### src/rtl/mul4_rr_arbiter_if.sv
// Request/result bundle for the shared 4x4 signed multiplier arbiter.
// master = client side, slave = arbiter side.
interface mul4_rr_arbiter_if #(
  parameter int N   = 4,
  parameter int IDW = 2
);
  logic [N-1:0]   req_valid;
  logic [N-1:0]   req_ready;
  logic [4*N-1:0] req_x;
  logic [4*N-1:0] req_y;
  logic           res_valid;
  logic           res_ready;
  logic [7:0]     res_z;
  logic [IDW-1:0] res_id;
  logic           busy;

  modport master (
    output req_valid, req_x, req_y, res_ready,
    input  req_ready, res_valid, res_z, res_id, busy
  );

  modport slave (
    input  req_valid, req_x, req_y, res_ready,
    output req_ready, res_valid, res_z, res_id, busy
  );
endinterface

### src/rtl/mul4_rr_arbiter.sv
// Round-robin arbiter sharing one 4x4 two's-complement multiplier among N
// requesters; the product lands in a single ID-tagged output register.
module mul4x4s (
  input  logic [3:0] x,
  input  logic [3:0] y,
  output logic [7:0] z
);
  // Sign-extended operands multiplied modulo 2^8 give the exact signed product.
  assign z = {{4{x[3]}}, x} * {{4{y[3]}}, y};
endmodule

module mul4_rr_arbiter #(
  parameter int N   = 4,
  parameter int IDW = 2
) (
  input  logic               clk,
  input  logic               reset,
  mul4_rr_arbiter_if.slave   bus
);
  localparam logic [IDW:0] NW = (IDW+1)'(N);

  logic [IDW-1:0] ptr;
  logic [IDW-1:0] gnt_idx;
  logic           gnt_found;
  logic           accept;
  logic           xfer;
  logic [N-1:0]   rot;
  logic [N-1:0]   ready;
  logic [IDW:0]   sum;
  logic [IDW:0]   ptr_nxt;
  logic [3:0]     x_sel;
  logic [3:0]     y_sel;
  logic [7:0]     prod;
  logic           res_valid_q;
  logic [7:0]     res_z_q;
  logic [IDW-1:0] res_id_q;

  assign accept = !res_valid_q || bus.res_ready;

  // Rotating the valid vector by ptr turns the circular scan into a
  // first-set-bit search; the offset is then mapped back modulo N.
  always_comb begin
    rot       = N'({bus.req_valid, bus.req_valid} >> ptr);
    gnt_found = 1'b0;
    sum       = '0;
    for (int unsigned k = 0; k < N; k++) begin
      if (!gnt_found && rot[k]) begin
        gnt_found = 1'b1;
        sum       = (IDW+1)'(ptr) + (IDW+1)'(k);
      end
    end
    if (sum >= NW) sum = sum - NW;
    gnt_idx = sum[IDW-1:0];
  end

  always_comb begin
    ready = '0;
    if (!reset && accept && gnt_found) ready[gnt_idx] = 1'b1;
  end

  always_comb begin
    ptr_nxt = (IDW+1)'(gnt_idx) + (IDW+1)'(1);
    if (ptr_nxt == NW) ptr_nxt = '0;
  end

  assign xfer  = |ready;
  assign x_sel = bus.req_x[{gnt_idx, 2'b00} +: 4];
  assign y_sel = bus.req_y[{gnt_idx, 2'b00} +: 4];

  mul4x4s u_mul (
    .x (x_sel),
    .y (y_sel),
    .z (prod)
  );

  always_ff @(posedge clk) begin
    if (reset) begin
      res_valid_q <= 1'b0;
      res_z_q     <= '0;
      res_id_q    <= '0;
      ptr         <= '0;
    end else if (xfer) begin
      res_valid_q <= 1'b1;
      res_z_q     <= prod;
      res_id_q    <= gnt_idx;
      ptr         <= ptr_nxt[IDW-1:0];
    end else if (res_valid_q && bus.res_ready) begin
      res_valid_q <= 1'b0;
    end
  end

  assign bus.req_ready = ready;
  assign bus.res_valid = res_valid_q;
  assign bus.res_z     = res_z_q;
  assign bus.res_id    = res_id_q;
  assign bus.busy      = res_valid_q | (|bus.req_valid);
endmodule

### src/flat_wrapper.sv
// flat-port wrapper written by rule: the top's interface ports become plain ports
module mul4_rr_arbiter_flat 
#(
  parameter int N   = 4,
  parameter int IDW = 2
)
  (clk, reset, bus_req_valid, bus_req_x, bus_req_y, bus_res_ready, bus_req_ready, bus_res_valid, bus_res_z, bus_res_id, bus_busy);
  mul4_rr_arbiter_if #(.N(N), .IDW(IDW)) bus_i ();
  input  logic clk;
  input  logic reset;
  input wire logic [$bits(bus_i.req_valid)-1:0] bus_req_valid;
  input wire logic [$bits(bus_i.req_x)-1:0] bus_req_x;
  input wire logic [$bits(bus_i.req_y)-1:0] bus_req_y;
  input wire logic [$bits(bus_i.res_ready)-1:0] bus_res_ready;
  output wire logic [$bits(bus_i.req_ready)-1:0] bus_req_ready;
  output wire logic [$bits(bus_i.res_valid)-1:0] bus_res_valid;
  output wire logic [$bits(bus_i.res_z)-1:0] bus_res_z;
  output wire logic [$bits(bus_i.res_id)-1:0] bus_res_id;
  output wire logic [$bits(bus_i.busy)-1:0] bus_busy;
  assign bus_i.req_valid = bus_req_valid;
  assign bus_i.req_x = bus_req_x;
  assign bus_i.req_y = bus_req_y;
  assign bus_i.res_ready = bus_res_ready;
  assign bus_req_ready = bus_i.req_ready;
  assign bus_res_valid = bus_i.res_valid;
  assign bus_res_z = bus_i.res_z;
  assign bus_res_id = bus_i.res_id;
  assign bus_busy = bus_i.busy;
  mul4_rr_arbiter #(.N(N), .IDW(IDW)) u_core (.clk(clk), .reset(reset), .bus(bus_i));
endmodule
### config.mk
export PLATFORM = asap7
export DESIGN_NAME = mul4_rr_arbiter_flat
export DESIGN_NICKNAME = d
export VERILOG_FILES = /design/src/rtl/mul4_rr_arbiter_if.sv /design/src/rtl/mul4_rr_arbiter.sv /design/src/flat_wrapper.sv
export SDC_FILE = /design/constraint.sdc
export NUM_CORES = 1
export LEC_CHECK = 0
export ABC_AREA = 1
export BUFFER_PORTS_ARGS = -buffer_cell BUFx2_ASAP7_75t_R
export CAP_MARGIN = 20
export CORE_MARGIN = 1
export CORE_UTILIZATION = 35
export CORNER = TC
export DETAILED_ROUTE_END_ITERATION = 10
export PLACE_DENSITY = 0.66
export SYNTH_ARGS = -nofsm -noshare
export SYNTH_HDL_FRONTEND = slang
export SYNTH_SLANG_ARGS = --single-unit
### constraint.sdc
# times in ps, capacitances in fF
create_clock -name clk -period 790 [get_ports clk]
set_input_delay 79 -clock clk [delete_from_list [all_inputs] [get_ports clk]]
set_output_delay 79 -clock clk [all_outputs]
set_load 5 [all_outputs]
==> flow_summary.toml <==
[run_status]
status = "finished clean"

[clock_network]
cts_sinks = 13
clkTransAtPathRegs_ps = 23
cts_resized = 0
cts_max_path_buffers = 2
cts_root_buf = "BUFx2"
cts_tree = "built"
clk_latency_ps = 41
cts_hold_buf = 0
cts_buffers = 3
htreeDepth = 1
post-cts-setup-buffers = 0

[yosys]
syn_area_um2 = 33.7
synth_area_leaders = "NAND2x1, DFFHQNx1, AOI21x1, NOR2x1, OAI21x1"
ys_seq_area_frac = 0.112
yosys_warnings = 1
yosys.area.top_type = "NAND2x1"
synth_cell_types = 32
synth.avg_cell_area_um2 = 0.108
yosysMostFrequentCell = "INVx1"
ys_seq_elements = 13
synth_common_cells = "INVx1, NAND2x1, NOR2x1, AOI21x1, OAI21x1"
ys.flop_type = "DFFHQNx1"
async_reset_ff_frac = 0
synth_top_area_frac = 0.125
syn-num-nets = 358
synth_cells = 311

[route]
ant_nets = 0
viasPerCell = 5.89
wl_per_cell_um = 1.48
dr.pass1.iters = 5
first_iter_violations = 43
wirelength_um = 642
drc = 0
vias = 2561

[sta]
worst_pin_slew_ps = 115
fin_crit_sh = 0.950
slew_headroom = 0.641
layout_min_cycle_time_ps = 750
setup_viol = 0
finalHoldViolations = 0
tns_ps = 0
fmax_mhz = 1330
skew_ps = 2.35
slew_viol_final = 0
rsz0062_at_grt = "false"

[floorplanning]
rows = 36
core_um2 = 95.0
fp.dieH_um = 11.8
initial_core_util = 0.355
die_w_um = 11.8
design.die.area_um2 = 140
io_pins = 55

[placement]
gp_congestion = 0.561
portBuffers = 54
dpl.hpwl_um = 568

[final_layout]
regArea_um2 = 3.79
fillers = 515
multi_input_area_um2 = 26.0
area_growth_pct = 15.7
fin_nets = 411
diodes = 0
drive_gt1_frac = 0.314

[job]
maxCapViolations = 0

[min_path]
hp-class = "input pin to register"

[global_routing]
busiest_layer = "M2"
grt_use_m3 = 0.118
grt_max_degree = 20
grt_pass1_vias = 2522
grt_pass1_wl_um = 1090
track_usage = 0.0585
grt_use_m4 = 0.0140
grt_overflow = 0
use_m2 = 0.135

[critical_path]
crit_type = "register to register"
required_ps = 820
cp_max_fo = 14
worstSetupEndpointType = "register"
critical_path_arrival_ps = 780
start_kind = "register"
-- sequential cells by signal (all words and copies together) (netlist names) --
name / flops
u_core.bus.res_z: 8
u_core.bus.res_id: 2
u_core.ptr: 2
u_core.bus.res_valid: 1
-- layout by cell type (no fill, tap or decap) --
master / Yosys / final
OAI21x1: 23 / 23
AND2x4: 1 / 1
NOR2x2: 7 / 7
FAx1: 8 / 8
AOI21x1: 32 / 32
OR2x2: 1 / 1
NAND2x2: 8 / 8
DFFHQNx1: 13 / 13
OR3x1: 2 / 2
NAND3x1: 9 / 9
BUFx2: 2 / 58
XNOR2x2: 4 / 4
OA21x2: 4 / 4
INVx1: 49 / 49
NAND2x1: 48 / 48
XOR2x2: 7 / 7
NOR2x1: 38 / 38
INVx3: 1 / 1
AOI22x1: 4 / 4
BUFx6f: 6 / 1
AO22x1: 1 / 1
AO32x1: 2 / 2
INVx2: 1 / 1
OR4x1: 1 / 1
AO21x1: 9 / 9
BUFx3: 1 / 5
AND3x1: 8 / 8
AND2x2: 16 / 16
NOR3x1: 2 / 2
-- critical path, stage by stage, from the launching register on --
cell and delay, ps:
DFFHQNx1 64, BUFx3 44, AND2x2 31, NOR2x1 19, NAND2x2 22, NOR2x1 14
NAND2x1 23, OAI21x1 15, NOR2x1 30, BUFx3 42, AOI21x1 19, NOR2x1 25
NOR2x1 24, FAx1 62, FAx1 58, INVx1 19, FAx1 51, INVx1 25
NOR2x1 20, INVx1 16, FAx1 26, XOR2x2 32, XOR2x2 32, AO21x1 18
-- path summary, 6_finish.rpt --
path / startpoint / end / slack, ps / cells after the start
setup reg to reg: u_core.ptr[0] / u_core.bus.res_z[5] / 40 / 23
setup / recovery: u_core.ptr[0] / u_core.bus.res_z[5] / 40 / 23
hold reg to reg: u_core.bus.res_z[1] / u_core.bus.res_z[1] / 68 / 2
hold / removal: reset / u_core.bus.res_id[0] / 52 / 2
-- per-layer routing --
metal	wire, um	vias to the layer above
M7	0	-
M6	0	0
M5	32	0
M4	42	34
M3	314	109
M2	253	1353
M1	-	1065
-- per-stage QoR --
step	utilization	hold slack [ps]	cell area [um2]	cells	worst slack (ps)
floorplan	-	67.5	33.7	311	102
global placement	0.408	67.4	38.7	431	43.4
detailed placement	0.408	67.7	38.7	431	36.8
CTS	0.411	51.5	39.0	435	37.6
global route	0.411	52.3	39.0	435	2.34
finish	0.411	52.1	39.0	435	39.8
-- area by class of cell --
type / count / share of cell area
Sequential cell: 13 / 0.0972
Clock buffer: 4 / 0.00747
Tap cell: 72 / 0.0538
Timing Repair Buffer: 60 / 0.116
Multi-Input combinational cell: 235 / 0.667
Inverter: 51 / 0.0583
-- logic make-up after synthesis --
group,share of synthesized area
adder cells (fa/ha/maj),0.0484
flip-flops,0.112
AO/OA/AOI/OAI,0.254
XOR/XNOR,0.0523
buffers and inverters,0.115
AND/OR/NAND/NOR,0.418
Power is not shown: default switching activity piles up to over one toggle a cycle in this logic, so the estimate is an artifact.
